Note: the PDK is modified. The flow below ran on IHP SG13G2 with a modified .lib file, in which the cells' delays, pin capacitances and power were randomly rescaled. The results are therefore not those of the original IHP SG13G2. The other PDK files (.lef, .gds, wire RC) are unchanged.

**src/rtl/serial_adder_nor.sv**
```systemverilog
// Bit-serial N-bit adder: one NOR-only full-adder cell, LSB first,
// with the carry held in a flop between bits.

module fulladder_nor (
  output logic carry,
  output logic sum,
  input  logic r,
  input  logic s,
  input  logic t
);

  logic n1, n2, n3, xn;
  logic m1, m2, m3;

  // xn = ~(r ^ s); sum = xnor(xn, t) = r ^ s ^ t
  assign n1    = ~(r | s);
  assign n2    = ~(r | n1);
  assign n3    = ~(s | n1);
  assign xn    = ~(n2 | n3);
  assign m1    = ~(xn | t);
  assign m2    = ~(xn | m1);
  assign m3    = ~(t | m1);
  assign sum   = ~(m2 | m3);
  assign carry = ~(n1 | m1);

endmodule

module serial_adder_nor #(
  parameter int N = 4
) (
  input  logic         clk,
  input  logic         rst_n,
  input  logic         start,
  input  logic [N-1:0] a,
  input  logic [N-1:0] b,
  input  logic         cin,
  output logic         busy,
  output logic         done,
  output logic [N-1:0] sum,
  output logic         cout
);

  localparam int CW = $clog2(N) + 1;

  typedef enum logic [1:0] {
    IDLE,
    SHIFT,
    DONE
  } state_t;

  state_t         st_q, st_d;
  logic [N-1:0]   a_sh_q, a_sh_d;
  logic [N-1:0]   b_sh_q, b_sh_d;
  logic [N-1:0]   s_sh_q, s_sh_d;
  logic [N-1:0]   sum_q, sum_d;
  logic           carry_q, carry_d;
  logic           cout_q, cout_d;
  logic [CW-1:0]  cnt_q, cnt_d;
  logic [CW-1:0]  cnt_inc;
  logic           cell_sum, cell_carry;

  fulladder_nor u_fa (
    .carry (cell_carry),
    .sum   (cell_sum),
    .r     (a_sh_q[0]),
    .s     (b_sh_q[0]),
    .t     (carry_q)
  );

  // Ripple incrementer, keeps arithmetic out of the datapath
  always_comb begin : inc
    logic c;
    c = 1'b1;
    for (int i = 0; i < CW; i++) begin
      cnt_inc[i] = cnt_q[i] ^ c;
      c          = cnt_q[i] & c;
    end
  end

  always_comb begin
    st_d    = st_q;
    a_sh_d  = a_sh_q;
    b_sh_d  = b_sh_q;
    s_sh_d  = s_sh_q;
    sum_d   = sum_q;
    carry_d = carry_q;
    cout_d  = cout_q;
    cnt_d   = cnt_q;
    unique case (st_q)
      IDLE: begin
        if (start) begin
          a_sh_d  = a;
          b_sh_d  = b;
          carry_d = cin;
          cnt_d   = '0;
          st_d    = SHIFT;
        end
      end
      SHIFT: begin
        s_sh_d  = {cell_sum, s_sh_q[N-1:1]};
        a_sh_d  = a_sh_q >> 1;
        b_sh_d  = b_sh_q >> 1;
        carry_d = cell_carry;
        cnt_d   = cnt_inc;
        if (cnt_q == CW'(N - 1)) begin
          sum_d  = {cell_sum, s_sh_q[N-1:1]};
          cout_d = cell_carry;
          st_d   = DONE;
        end
      end
      DONE: begin
        st_d = IDLE;
      end
      default: begin
        st_d = IDLE;
      end
    endcase
  end

  always_ff @(posedge clk or negedge rst_n) begin
    if (!rst_n) begin
      st_q    <= IDLE;
      a_sh_q  <= '0;
      b_sh_q  <= '0;
      s_sh_q  <= '0;
      sum_q   <= '0;
      carry_q <= 1'b0;
      cout_q  <= 1'b0;
      cnt_q   <= '0;
    end else begin
      st_q    <= st_d;
      a_sh_q  <= a_sh_d;
      b_sh_q  <= b_sh_d;
      s_sh_q  <= s_sh_d;
      sum_q   <= sum_d;
      carry_q <= carry_d;
      cout_q  <= cout_d;
      cnt_q   <= cnt_d;
    end
  end

  assign busy = (st_q != IDLE);
  assign done = (st_q == DONE);
  assign sum  = sum_q;
  assign cout = cout_q;

endmodule
```
**config.mk**
```make
export PLATFORM = ihp-sg13g2
export DESIGN_NAME = serial_adder_nor
export DESIGN_NICKNAME = d
export VERILOG_FILES = /design/src/rtl/serial_adder_nor.sv
export SDC_FILE = /design/constraint.sdc
export NUM_CORES = 1
export LEC_CHECK = 0
export BUFFER_PORTS_ARGS = -buffer_cell sg13g2_buf_2
export CAP_MARGIN = 10
export CORE_MARGIN = 30
export CORE_UTILIZATION = 40
export CTS_BUF_LIST = sg13g2_buf_4
export CTS_CLUSTER_SIZE = 6
export DETAILED_ROUTE_END_ITERATION = 6
export HOLD_SLACK_MARGIN = 0.05
export LIB_FILES = /design/modified/sg13g2_stdcell_typ_1p20V_25C.lib
export PLACE_DENSITY = 0.72
export SYNTH_ARGS = -nofsm -noshare
export SYNTH_HDL_FRONTEND = slang
export SYNTH_SLANG_ARGS = --single-unit
```
**constraint.sdc**
```tcl
create_clock -name clk -period 1.7 [get_ports clk]
set_input_delay 0.255 -clock clk [delete_from_list [all_inputs] [get_ports clk]]
set_output_delay 0.255 -clock clk [all_outputs]
set_load 0.02 [all_outputs]
```
**ihp-sg13g2_excerpts/config.mk**
```make
# From ihp-sg13g2/config.mk (excerpt)
# A value set with ?= is a default, which the design's own settings replace.
export DONT_USE_CELLS += \
sg13g2_lgcp_1 \
sg13g2_sighold \
sg13g2_slgcp_1 \
sg13g2_dfrbp_2
export IO_PLACER_V ?= Metal2
export IO_PLACER_H ?= Metal3
export CORE_MARGIN ?= 17.5
export PLACE_DENSITY ?= 0.65
export MIN_ROUTING_LAYER    ?= Metal2
export MAX_ROUTING_LAYER    ?= Metal5
```
**ihp-sg13g2_excerpts/tech.lef**
```lef
# From ihp-sg13g2/lef/sg13g2_tech.lef (excerpt)
LAYER Metal1
  TYPE ROUTING ;
  DIRECTION HORIZONTAL ;
  PITCH 0.42 ;
  WIDTH 0.16 ;
END Metal1
LAYER Metal2
  TYPE ROUTING ;
  DIRECTION VERTICAL ;
  PITCH 0.48 ;
  WIDTH 0.20 ;
END Metal2
LAYER Metal3
  TYPE ROUTING ;
  DIRECTION HORIZONTAL ;
  PITCH 0.42 ;
  WIDTH 0.20 ;
END Metal3
LAYER Metal4
  TYPE ROUTING ;
  DIRECTION VERTICAL ;
  PITCH 0.48 ;
  WIDTH 0.20 ;
END Metal4
LAYER Metal5
  TYPE ROUTING ;
  DIRECTION HORIZONTAL ;
  PITCH 0.42 ;
  WIDTH 0.20 ;
END Metal5
# From ihp-sg13g2/lef/sg13g2_stdcell.lef (excerpt)
SITE CoreSite
  CLASS CORE ;
  SIZE 0.48 BY 3.78 ;
END CoreSite
```
**ihp-sg13g2_excerpts/setRC.tcl**
```tcl
# From ihp-sg13g2/setRC.tcl (excerpt)
# kohm/um and pF/um, for estimates until the routed wires are extracted.
set_layer_rc -layer Metal2 -resistance 2.53519E-03 -capacitance 1.69121E-04
set_layer_rc -layer Metal3 -resistance 1.54329E-03 -capacitance 1.82832E-04
set_layer_rc -layer Metal4 -resistance 6.31424E-04 -capacitance 1.66454E-04
set_layer_rc -layer Metal5 -resistance 6.84051E-04 -capacitance 8.57431E-05
set_wire_rc -signal -resistance 2.07259E-03 -capacitance 1.73072E-04
set_wire_rc -clock -resistance 2.48603E-03 -capacitance 1.44812E-04
```
**ihp-sg13g2_excerpts/modified/cells.lib**
```liberty
/* Modified .lib (not the original IHP SG13G2 values) */
/* Excerpt of the modified library that the flow read. Cells: for some kinds of gate, the type with
   the most instances after synthesis of the first run. Some cells of the worst setup path after
   layout of the first run are included. Delay tables are given for some arcs of that path, cut to
   the rows and columns near its slews and loads. The other tables are samples, cut to their first
   index points. Everything else is left out. */
/* /design/modified/sg13g2_stdcell_typ_1p20V_25C.lib (modified) */
library (sg13g2_stdcell_typ_1p20V_25C) {
  delay_model : table_lookup;
  capacitive_load_unit (1,pf);
  leakage_power_unit : "1pW";
  time_unit : "1ns";
  voltage_unit : "1V";
  nom_voltage : 1.2;
  power_lut_template (POWER_7x7ds1) {
    variable_1 : input_transition_time;
    variable_2 : total_output_net_capacitance;
  }
  lu_table_template (TIMING_DELAY_7x7ds1) {
    variable_1 : input_net_transition;
    variable_2 : total_output_net_capacitance;
  }
  power_lut_template (passive_POWER_7x1ds1) {
    variable_1 : input_transition_time;
  }
  cell (sg13g2_a22oi_1) {
    area : 10.8486;
    cell_leakage_power : 141.642;
    pin (Y) {
      direction : "output";
      function : "!((A1*A2)+(B1*B2))";
      timing () {
        related_pin : "A1";
        timing_sense : negative_unate;
        timing_type : combinational;
        cell_rise (TIMING_DELAY_7x7ds1) {
          index_1 ("0.0186, 0.0966");
          index_2 ("0.001, 0.0234");
          values ( \
            "0.0573198, 0.196683", \
            "0.0869497, 0.231987" \
          );
        }
      }
    }
    pin (A1) {
      direction : "input";
      capacitance : 0.00297947;
    }
    pin (A2) {
      direction : "input";
      capacitance : 0.00297186;
    }
    pin (B1) {
      direction : "input";
      capacitance : 0.00291636;
    }
    pin (B2) {
      direction : "input";
      capacitance : 0.00289477;
    }
  }
  cell (sg13g2_and3_1) {
    area : 12.7008;
    cell_leakage_power : 133.462;
    pin (X) {
      direction : "output";
      function : "(A*B*C)";
      timing () {
        related_pin : "A";
        timing_sense : positive_unate;
        timing_type : combinational;
        cell_rise (TIMING_DELAY_7x7ds1) {
          index_1 ("0.0186, 0.0966, 0.174");
          index_2 ("0.001, 0.0234, 0.039");
          values ( \
            "0.0899004, 0.165508, 0.209471", \
            "0.1217, 0.197818, 0.242069", \
            "0.144849, 0.222502, 0.266775" \
          );
        }
      }
    }
    pin (A) {
      direction : "input";
      capacitance : 0.00289072;
    }
    pin (B) {
      direction : "input";
      capacitance : 0.00286643;
    }
    pin (C) {
      direction : "input";
      capacitance : 0.00287563;
    }
  }
  cell (sg13g2_buf_1) {
    area : 7.2576;
    cell_leakage_power : 92.6663;
    pin (X) {
      direction : "output";
      function : "A";
      timing () {
        related_pin : "A";
        timing_sense : positive_unate;
        timing_type : combinational;
        cell_rise (TIMING_DELAY_7x7ds1) {
          index_1 ("0.0966, 0.174, 0.3294");
          index_2 ("0.0234, 0.039, 0.0648");
          values ( \
            "0.11789, 0.152371, 0.209105", \
            "0.134915, 0.169331, 0.22616", \
            "0.160136, 0.194487, 0.25106" \
          );
        }
      }
    }
    pin (A) {
      direction : "input";
      capacitance : 0.00248973;
    }
  }
  cell (sg13g2_buf_2) {
    area : 9.072;
    pin (X) {
      direction : "output";
      function : "A";
      timing () {
        related_pin : "A";
        timing_sense : positive_unate;
        timing_type : combinational;
        cell_rise (TIMING_DELAY_7x7ds1) {
          index_1 ("0.0186, 0.0966");
          index_2 ("0.001, 0.0468");
          values ( \
            "0.044294, 0.0996996", \
            "0.0738716, 0.130131" \
          );
        }
      }
    }
    pin (A) {
      direction : "input";
      capacitance : 0.00288119;
    }
  }
  cell (sg13g2_dfrbpq_1) {
    area : 48.9888;
    cell_leakage_power : 592.199;
    pin (Q) {
      direction : "output";
      function : "IQ";
      timing () {
        related_pin : "CLK";
        timing_sense : non_unate;
        timing_type : rising_edge;
        cell_rise (TIMING_DELAY_7x7ds1) {
          index_1 ("0.0186, 0.0966");
          index_2 ("0.0234, 0.039, 0.0648");
          values ( \
            "0.274729, 0.328441, 0.41756", \
            "0.32203, 0.375886, 0.464561" \
          );
        }
      }
    }
    pin (CLK) {
      direction : "input";
      capacitance : 0.00312974;
      internal_power () {
        rise_power (passive_POWER_7x1ds1) {
          index_1 ("0.0186, 0.0966, 0.174");
          values ( \
            "0.0100526, 0.00970106, 0.00972508" \
          );
        }
      }
    }
    pin (D) {
      direction : "input";
      capacitance : 0.00160417;
    }
    pin (RESET_B) {
      direction : "input";
      capacitance : 0.00574793;
    }
    ff (IQ,IQN) {
      clear : "RESET_B'";
      clocked_on : "CLK";
      next_state : "D";
    }
  }
  cell (sg13g2_inv_1) {
    area : 5.4432;
    cell_leakage_power : 41.5821;
    pin (Y) {
      direction : "output";
      function : "!(A)";
      timing () {
        related_pin : "A";
        timing_sense : negative_unate;
        timing_type : combinational;
        cell_rise (TIMING_DELAY_7x7ds1) {
          index_1 ("0.0186, 0.0966");
          index_2 ("0.001, 0.0234");
          values ( \
            "0.0143953, 0.0594278", \
            "0.0278834, 0.0891653" \
          );
        }
      }
    }
    pin (A) {
      direction : "input";
      capacitance : 0.0031542;
    }
  }
  cell (sg13g2_mux2_1) {
    area : 18.144;
    cell_leakage_power : 261.119;
    pin (X) {
      direction : "output";
      function : "(!S*A0)+(S*A1)";
      timing () {
        related_pin : "A0";
        timing_sense : positive_unate;
        timing_type : combinational;
        cell_rise (TIMING_DELAY_7x7ds1) {
          index_1 ("0.0186, 0.0966");
          index_2 ("0.001, 0.0234");
          values ( \
            "0.104979, 0.198819", \
            "0.152169, 0.246451" \
          );
        }
      }
      internal_power () {
        related_pin : "S";
        rise_power (POWER_7x7ds1) {
          index_1 ("0.0186, 0.0966, 0.174");
          index_2 ("0.001, 0.0234, 0.039");
          values ( \
            "0.0104383, 0.010876, 0.0109076", \
            "0.0103332, 0.0107487, 0.0108159", \
            "0.0102974, 0.0106314, 0.0107023" \
          );
        }
      }
    }
    pin (A0) {
      direction : "input";
      capacitance : 0.00328105;
    }
    pin (A1) {
      direction : "input";
      capacitance : 0.00340384;
    }
    pin (S) {
      direction : "input";
      capacitance : 0.00595937;
    }
  }
  cell (sg13g2_nand2_1) {
    area : 7.2576;
    cell_leakage_power : 63.3716;
    pin (Y) {
      direction : "output";
      function : "!(A*B)";
      timing () {
        related_pin : "A";
        timing_sense : negative_unate;
        timing_type : combinational;
        cell_rise (TIMING_DELAY_7x7ds1) {
          index_1 ("0.0186, 0.0966");
          index_2 ("0.001, 0.0234");
          values ( \
            "0.0286247, 0.109444", \
            "0.0550691, 0.163186" \
          );
        }
      }
    }
    pin (A) {
      direction : "input";
      capacitance : 0.00380943;
    }
    pin (B) {
      direction : "input";
      capacitance : 0.00393112;
    }
  }
  cell (sg13g2_nor2b_1) {
    area : 9.072;
    cell_leakage_power : 95.0883;
    pin (Y) {
      direction : "output";
      function : "!(A+!B_N)";
      timing () {
        related_pin : "A";
        timing_sense : negative_unate;
        timing_type : combinational;
        cell_rise (TIMING_DELAY_7x7ds1) {
          index_1 ("0.0186, 0.0966, 0.174");
          index_2 ("0.001, 0.0234, 0.039");
          values ( \
            "0.0268447, 0.127747, 0.196275", \
            "0.0442731, 0.154554, 0.223169", \
            "0.0536684, 0.17997, 0.249667" \
          );
        }
      }
    }
    pin (A) {
      direction : "input";
      capacitance : 0.00342047;
    }
    pin (B_N) {
      direction : "input";
      capacitance : 0.00265114;
    }
  }
  cell (sg13g2_o21ai_1) {
    area : 9.072;
    cell_leakage_power : 150.702;
    pin (Y) {
      direction : "output";
      function : "!((A1+A2)*B1)";
      timing () {
        related_pin : "A1";
        timing_sense : negative_unate;
        timing_type : combinational;
        cell_rise (TIMING_DELAY_7x7ds1) {
          index_1 ("0.0186, 0.0966, 0.174");
          index_2 ("0.001, 0.0234, 0.039");
          values ( \
            "0.0648363, 0.216918, 0.321054", \
            "0.0924879, 0.248351, 0.352762", \
            "0.110467, 0.275252, 0.380045" \
          );
        }
      }
      internal_power () {
        related_pin : "B1";
        rise_power (POWER_7x7ds1) {
          index_1 ("0.0186, 0.0966, 0.174");
          index_2 ("0.001, 0.0234, 0.039");
          values ( \
            "0.001519, 0.00197964, 0.0019728", \
            "0.00138144, 0.00176794, 0.00180289", \
            "0.00151444, 0.00163819, 0.00176049" \
          );
        }
      }
    }
    pin (A1) {
      direction : "input";
      capacitance : 0.00333783;
    }
    pin (A2) {
      direction : "input";
      capacitance : 0.00330719;
    }
    pin (B1) {
      direction : "input";
      capacitance : 0.00317753;
    }
  }
  cell (sg13g2_or2_1) {
    area : 9.072;
    cell_leakage_power : 143.619;
    pin (X) {
      direction : "output";
      function : "(A+B)";
      timing () {
        related_pin : "B";
        timing_sense : positive_unate;
        timing_type : combinational;
        cell_rise (TIMING_DELAY_7x7ds1) {
          index_1 ("0.0186, 0.0966, 0.174");
          index_2 ("0.001, 0.0234");
          values ( \
            "0.055844, 0.126063", \
            "0.0924101, 0.163375", \
            "0.115339, 0.187205" \
          );
        }
      }
    }
    pin (A) {
      direction : "input";
      capacitance : 0.00283906;
    }
    pin (B) {
      direction : "input";
      capacitance : 0.00264169;
    }
  }
  cell (sg13g2_xnor2_1) {
    area : 14.5152;
    cell_leakage_power : 227.877;
    pin (Y) {
      direction : "output";
      function : "!(A^B)";
      timing () {
        related_pin : "A";
        timing_sense : non_unate;
        timing_type : combinational;
        cell_rise (TIMING_DELAY_7x7ds1) {
          index_1 ("0.0186, 0.0966, 0.174");
          index_2 ("0.001, 0.0234");
          values ( \
            "0.0576599, 0.1976", \
            "0.0868541, 0.231698", \
            "0.10499, 0.261149" \
          );
        }
      }
    }
    pin (A) {
      direction : "input";
      capacitance : 0.00742076;
    }
    pin (B) {
      direction : "input";
      capacitance : 0.00671657;
    }
  }
}
```
Results with the modified .lib:
[Cells and area after synthesis of the first run, for the excerpt's cell types]
Instances and area
  dfrbpq_1: count 22, area of all instances 1077.8 µm²
  o21ai_1: count 17, area of all instances 154.2 µm²
  mux2_1: count 11, area of all instances 199.6 µm²
  a22oi_1: count 11, area of all instances 119.3 µm²
  nor2b_1: count 4, area of all instances 36.3 µm²
  inv_1: count 4, area of all instances 21.8 µm²
  or2_1: count 3, area of all instances 27.2 µm²
  buf_1: count 3, area of all instances 21.8 µm²
  nand2_1: count 3, area of all instances 21.8 µm²
  xnor2_1: count 2, area of all instances 29.0 µm²
  and3_1: count 1, area of all instances 12.7 µm²
  types not in the excerpt (7): count 11, area of all instances 108.9 µm²
  total: count 92, area of all instances 1830.3 µm²

[Cell delays on the worst setup path of the routed design of the first run]
With extracted wires. A load is pins plus wire; the timer also models wire resistance, so a delay can differ from the table's value at that load.
Launch
  kind: reg-to-output
  launch clock arrival: 0.1500 ns
Arcs
  dfrbpq_1: pins CLK->Q, transitions rise->rise, wire delay to the input 0.0000 ns, input transition 0.0351 ns, output load 0.0339 pF, arc delay 0.3206 ns
  buf_1: pins A->X, transitions rise->rise, wire delay to the input 0.0008 ns, input transition 0.1773 ns, output load 0.0358 pF, arc delay 0.1627 ns
  buf_1: pins A->X, transitions rise->rise, wire delay to the input 0.0002 ns, input transition 0.1200 ns, output load 0.0361 pF, arc delay 0.1509 ns
  or2_1: pins B->X, transitions rise->rise, wire delay to the input 0.0003 ns, input transition 0.1207 ns, output load 0.0060 pF, arc delay 0.1155 ns
  buf_2: pins A->X, transitions rise->rise, wire delay to the input 0.0000 ns, input transition 0.0394 ns, output load 0.0241 pF, arc delay 0.0800 ns
End of the path
  arrival time: 0.9816 ns
  data required time: 1.4450 ns
  setup slack: 0.4634 ns

Results with the modified .lib:
==> results.sh, run 1 <==
export IMPL_synth_nets=104
export IMPL_start_util_pct=42.4
export IMPL_grt_ovfl_total=0
export IMPL_setup_viol=0
export IMPL_ant_nets=0
export IMPL_die_w_um=128
export IMPL_dr_total_vias=779
export IMPL_placed_cell_area_sq_um=2020
export IMPL_syn_area_sq_um=1830
export IMPL_ys_types=18
export IMPL_hold_viol_final=0
export IMPL_powerDensity_nw_per_um2=903
export IMPL_gp_congestion=0.482
export IMPL_p_clk_share_pct=13.2
export IMPL_final_cell_mix="22 x dfrbpq_1, 18 x buf_2, 17 x o21ai_1"
export IMPL_clkLatencyLatePin_ns=0.15
export IMPL_slowest_stage="dfrbpq_1"
export IMPL_drt_iter0_drc=51
export IMPL_rsz0062_at_grt="no"
export IMPL_clock_fmax_mhz=809
export IMPL_track_usage_pct=3.07
export IMPL_internal_power_mw=1.36
export IMPL_routed_wl_mm=3.33
export IMPL_grt_antenna_before_repair=0
export IMPL_status="complete, no violations"
export IMPL_seqPwrFrac_pct=55.8
export IMPL_pin_count=19
export IMPL_relSlewSlack_pct=89.7
export IMPL_cts_hold_buf=0
export IMPL_worst_setup_path_start_kind="flop"
export IMPL_clkSinkCount=22
export IMPL_cts_repair_resized=0
export IMPL_design_area_sq_um=2100
export IMPL_max_stage_delay_ns=0.32
export IMPL_worstPathCellList="buf_1 -> buf_1 -> or2_1 -> buf_2"
export IMPL_ys_ff_latch=22
export IMPL_maxSlewViolCount=0
export IMPL_crit_type="flop to output pin"
export IMPL_cp_max_fo=8
export IMPL_syn_area_per_cell_sq_um=19.9
export IMPL_setup_tns_ns=0
export IMPL_skew_ns=0.00445
export IMPL_holdCritPathClass="primary input to flop"
export IMPL_drc=0
export IMPL_final_common_cell="dfrbpq_1"
export IMPL_period_minus_slack_ns=1.24
export IMPL_drv_fanout=0
export IMPL_cts_tree="built"
export IMPL_critical_path_arrival_ns=0.98
export IMPL_crit_path_end_kind="output pin"
export IMPL_nets=132
export IMPL_tightestPinTransition_ns=0.259
export IMPL_drive_gt1_share_pct=20.8
export IMPL_postSynthCellCount=92
export IMPL_critPathTopFamily="buffers and inverters"
export IMPL_ctsLongestPathBuffers=2
export IMPL_area_growth_pct=14.7
export IMPL_switching_share_pct=28.1
export IMPL_post_dp_hpwl_mm=2.55
export IMPL_yosysWarnings=1
export IMPL_cts_buffers=5
export IMPL_seq_area_frac_synth_pct=58.9
export IMPL_diodes=0
export IMPL_clockRootBuffer="buf_4"
export IMPL_wire_per_inst_um=27.7
export IMPL_via_per_inst=6.49
export IMPL_grt_pass1_wl_mm=5.28
export IMPL_comb_power_share_pct=31.0
export IMPL_period_share_pct=72.7
export IMPL_htreeDepth=2
export IMPL_fp_row_count=17
export IMPL_clkTransAtPathRegs_ns=0.04
export IMPL_port_buffers=18
export IMPL_cp_buffers_inverters=3
export IMPL_p_sw_mw=0.533
export IMPL_postCtsSetupBuffers=0
export IMPL_grt_pass1_vias=812
export IMPL_tap_cells=0
export IMPL_worstPathRequired_ns=1.44
export IMPL_first_pass_iters=4
export IMPL_die_area_sq_um=16300
export IMPL_p_leak_nw=169
export IMPL_max_cap_violations=0
export IMPL_crit_top_cell="buf_1"
export IMPL_core_area_sq_um=4320
export IMPL_grt_max_degree=9
export IMPL_peakVddDrop_v=0.00513
export IMPL_die_y_um=128
## metrics by stage
stage               power [mW]  util [%]  instances  setup WS (ns)  hold WS [ns]
floorplan                 1.47         -         92          0.705         0.318
global placement          1.63      46.7        113          0.569         0.334
detailed placement        1.65      46.7        113          0.541         0.347
CTS                       1.91      48.6        120          0.456         0.299
global route              2.00      48.6        120          0.387         0.300
finish                    1.89      48.6        120          0.463         0.297
## power groups by stage
stage | Combinational (mW) | Clock (mW) | Sequential (mW)
finish | 0.588 | 0.250 | 1.06
global route | 0.646 | 0.275 | 1.08
CTS | 0.594 | 0.255 | 1.06
detailed placement | 0.586 | 0 | 1.07
global placement | 0.575 | 0 | 1.06
floorplan | 0.414 | 0 | 1.06
## layer usage
layer | vias to the layer above | wire length, um | track usage, %
Metal1 | 405 | - | -
Metal2 | 352 | 1770 | 7.59
Metal3 | 22 | 1500 | 4.99
Metal4 | 0 | 58 | 0
Metal5 | - | 0 | 0
## cells in the mapped netlist
library cell	instances	area, sq um
a21oi_1	1	9.07
a22oi_1	11	119
nand2_1	3	21.8
nor3_1	1	9.07
dfrbpq_1	22	1080
buf_1	3	21.8
or2_1	3	27.2
nand2b_1	2	18.1
o21ai_1	17	154
inv_1	4	21.8
mux2_1	11	200
xnor2_1	2	29.0
nor2b_1	4	36.3
nor2_1	4	29.0
or3_1	1	12.7
nand2b_2	1	14.5
and3_1	1	12.7
nor3_2	1	16.3
## worst paths after layout
path | from | to | slack (ns) | cells after the start
max | st_q[1] | busy | 0.46 | 4
min | a[3] | a_sh_q[3] | 0.30 | 3
max reg2reg | st_q[1] | sum[1] | 0.53 | 3
min reg2reg | a_sh_q[2] | a_sh_q[2] | 0.36 | 2
max in group asynchronous | rst_n | sum[1] | 0.98 | 3
min in group asynchronous | rst_n | a_sh_q[2] | 0.32 | 1
## cell type report
type / instances / area (sq um)
Clock inverter: 2 / 10.9
Fill cell: 240 / 2220
Sequential cell: 22 / 1080
Multi-Input combinational cell: 63 / 709
Clock buffer: 5 / 72.6
Inverter: 4 / 21.8
Timing Repair Buffer: 24 / 207
## cells by family after synthesis
family,count (synthesis),synth area share (%)
buffers and inverters,7,2.38
AOI/OAI and AO/OA,29,15.4
xor gates and xnor gates,2,1.59
and+or+nand+nor,21,10.8
muxes,11,10.9
DFF,22,58.9
## registers in the layout, indices dropped and copies added, names as in the netlist
name and count:
s_sh_q 3, cout 1, sum 4, st_q 2, cnt_q 3, carry_q 1
b_sh_q 4, a_sh_q 4
## worst reg2reg max path, stage delays in order, from the launching register on
cell      delay, ns
dfrbpq_1       0.30
nand2b_2       0.23
nor3_2         0.21
mux2_1         0.29
Power figures use the tool's default switching activity.
==> run 2: changes to the inputs <==
--- a/config.mk
+++ b/config.mk
@@ -14,7 +14,7 @@
 export DETAILED_ROUTE_END_ITERATION = 6
 export HOLD_SLACK_MARGIN = 0.05
 export LIB_FILES = /design/modified/sg13g2_stdcell_typ_1p20V_25C.lib
-export PLACE_DENSITY = 0.72
+export PLACE_DENSITY = 0.75
 export SYNTH_ARGS = -nofsm -noshare
 export SYNTH_HDL_FRONTEND = slang
 export SYNTH_SLANG_ARGS = --single-unit
==> constraint.sdc (replaced) <==
create_clock -name clk -period 1 [get_ports clk]
set_input_delay 0.15 -clock clk [delete_from_list [all_inputs] [get_ports clk]]
set_output_delay 0.15 -clock clk [all_outputs]
set_load 0.02 [all_outputs]
Results with the modified .lib:
==> results.sh, run 2 (same netlist as run 1, synthesis figures left out) <==
export IMPL_via_per_inst=6.26
export IMPL_area_growth_pct=20.7
export IMPL_clkLatencyLatePin_ns=0.15
export IMPL_setup_tns_ns=0
export IMPL_tap_cells=0
export IMPL_peakVddDrop_v=0.00568
export IMPL_worst_setup_path_start_kind="flop"
export IMPL_p_total_mw=3.37
export IMPL_start_util_pct=42.4
export IMPL_clkTransAtPathRegs_ns=0.04
export IMPL_tightestPinTransition_ns=0.203
export IMPL_htreeDepth=2
export IMPL_port_buffers=18
export IMPL_period_minus_slack_ns=0.933
export IMPL_fp_row_count=17
export IMPL_worstPathRequired_ns=1.00
export IMPL_drc=0
export IMPL_grt_pass1_vias=846
export IMPL_rsz0062_at_grt="no"
export IMPL_grt_pass1_wl_mm=5.59
export IMPL_clkSinkCount=22
export IMPL_cp_max_fo=5
export IMPL_die_w_um=128
export IMPL_ctsLongestPathBuffers=2
export IMPL_skew_ns=0.00421
export IMPL_wire_per_inst_um=27.3
export IMPL_grt_antenna_before_repair=0
export IMPL_die_y_um=128
export IMPL_clock_fmax_mhz=1070
export IMPL_track_usage_pct=3.19
export IMPL_grt_max_degree=9
export IMPL_maxSlewViolCount=0
export IMPL_first_pass_iters=4
export IMPL_pin_count=19
export IMPL_relSlewSlack_pct=91.9
export IMPL_final_cell_mix="22 x dfrbpq_1, 22 x buf_2, 17 x o21ai_1"
export IMPL_critical_path_arrival_ns=0.93
export IMPL_crit_type="flop to flop"
export IMPL_setup_viol=0
export IMPL_core_area_sq_um=4320
export IMPL_powerDensity_nw_per_um2=1530
export IMPL_diodes=0
export IMPL_max_cap_violations=0
export IMPL_drive_gt1_share_pct=24.4
export IMPL_cts_buffers=5
export IMPL_p_leak_nw=159
export IMPL_status="complete, no violations"
export IMPL_nets=143
export IMPL_routed_wl_mm=3.58
export IMPL_clockRootBuffer="buf_4"
export IMPL_hold_viol_final=0
export IMPL_ant_nets=0
export IMPL_period_share_pct=93.3
export IMPL_drv_fanout=0
export IMPL_grt_ovfl_total=0
export IMPL_holdCritPathClass="primary input to asynchronous set/reset pin"
export IMPL_die_area_sq_um=16300
export IMPL_dr_total_vias=820
export IMPL_gp_congestion=0.475
export IMPL_crit_path_end_kind="flop"
export IMPL_cts_tree="built"
export IMPL_post_dp_hpwl_mm=2.77
export IMPL_drt_iter0_drc=79
==> run 2: timing repair <==
action / CTS / global route
endpoints found under the setup margin: 6 / 9
setup buffers: 2 / 0
gates resized for setup: 1 / 4
hold buffers: 0 / 0
pin swaps: 1 / 0
==> run 2: final cells by class <==
cell class	instances	area, sq um
clock inverters	2	10.9
clock buffers	5	72.6
multi-input cells	63	717
fillers	252	2110
repair buffers	35	310
flip-flops and latches	22	1080
inverters	4	21.8
==> run 2: final timing paths <==
| check | depth (start not counted) | slack [ns] | to | from |
|---|---|---|---|---|
| max | 4 | 0.07 | sum[0] | cnt_q[1] |
| min | 1 | 0.19 | carry_q | rst_n |
| max in group asynchronous | 2 | 0.53 | cnt_q[2] | rst_n |
| max reg2reg | 4 | 0.07 | sum[0] | cnt_q[1] |
| min reg2reg | 2 | 0.38 | a_sh_q[3] | a_sh_q[3] |
| min in group clk | 3 | 0.19 | a_sh_q[3] | a[3] |
==> run 2: worst max-delay path, cell delays in order, from the launching register on <==
cell and delay, ns:
dfrbpq_1 0.28, nand2_2 0.11, nor3_2 0.11, buf_8 0.08
mux2_1 0.20
==> run 2: power by group <==
| part | internal (mW) | switching [mW] | total, mW |
|---|---|---|---|
| logic | 0.621 | 0.566 | 1.19 |
| registers | 1.58 | 0.185 | 1.76 |
| clock network | 0.217 | 0.207 | 0.424 |
| total | 2.42 | 0.957 | 3.37 |
==> run 2: routing by layer <==
layer / wire length (um) / up-vias / global-route usage (%)
Metal5: 0 / - / 0
Metal4: 40 / 0 / 0
Metal3: 1530 / 13 / 4.75
Metal2: 2010 / 382 / 8.45
Metal1: - / 425 / -
==> run 2: per-stage QoR <==
step	instances	area [sq um]	hold WS [ns]	setup WS [ns]	utilization, %
finish	131	2210	0.187	0.0672	51.2
global placement	122	2080	0.334	0.0311	48.2
global route	131	2210	0.185	0.0176	51.2
detailed placement	122	2080	0.345	0.000651	48.2
CTS	131	2200	0.187	0.0170	50.9
floorplan	92	1830	0.270	0.00455	-
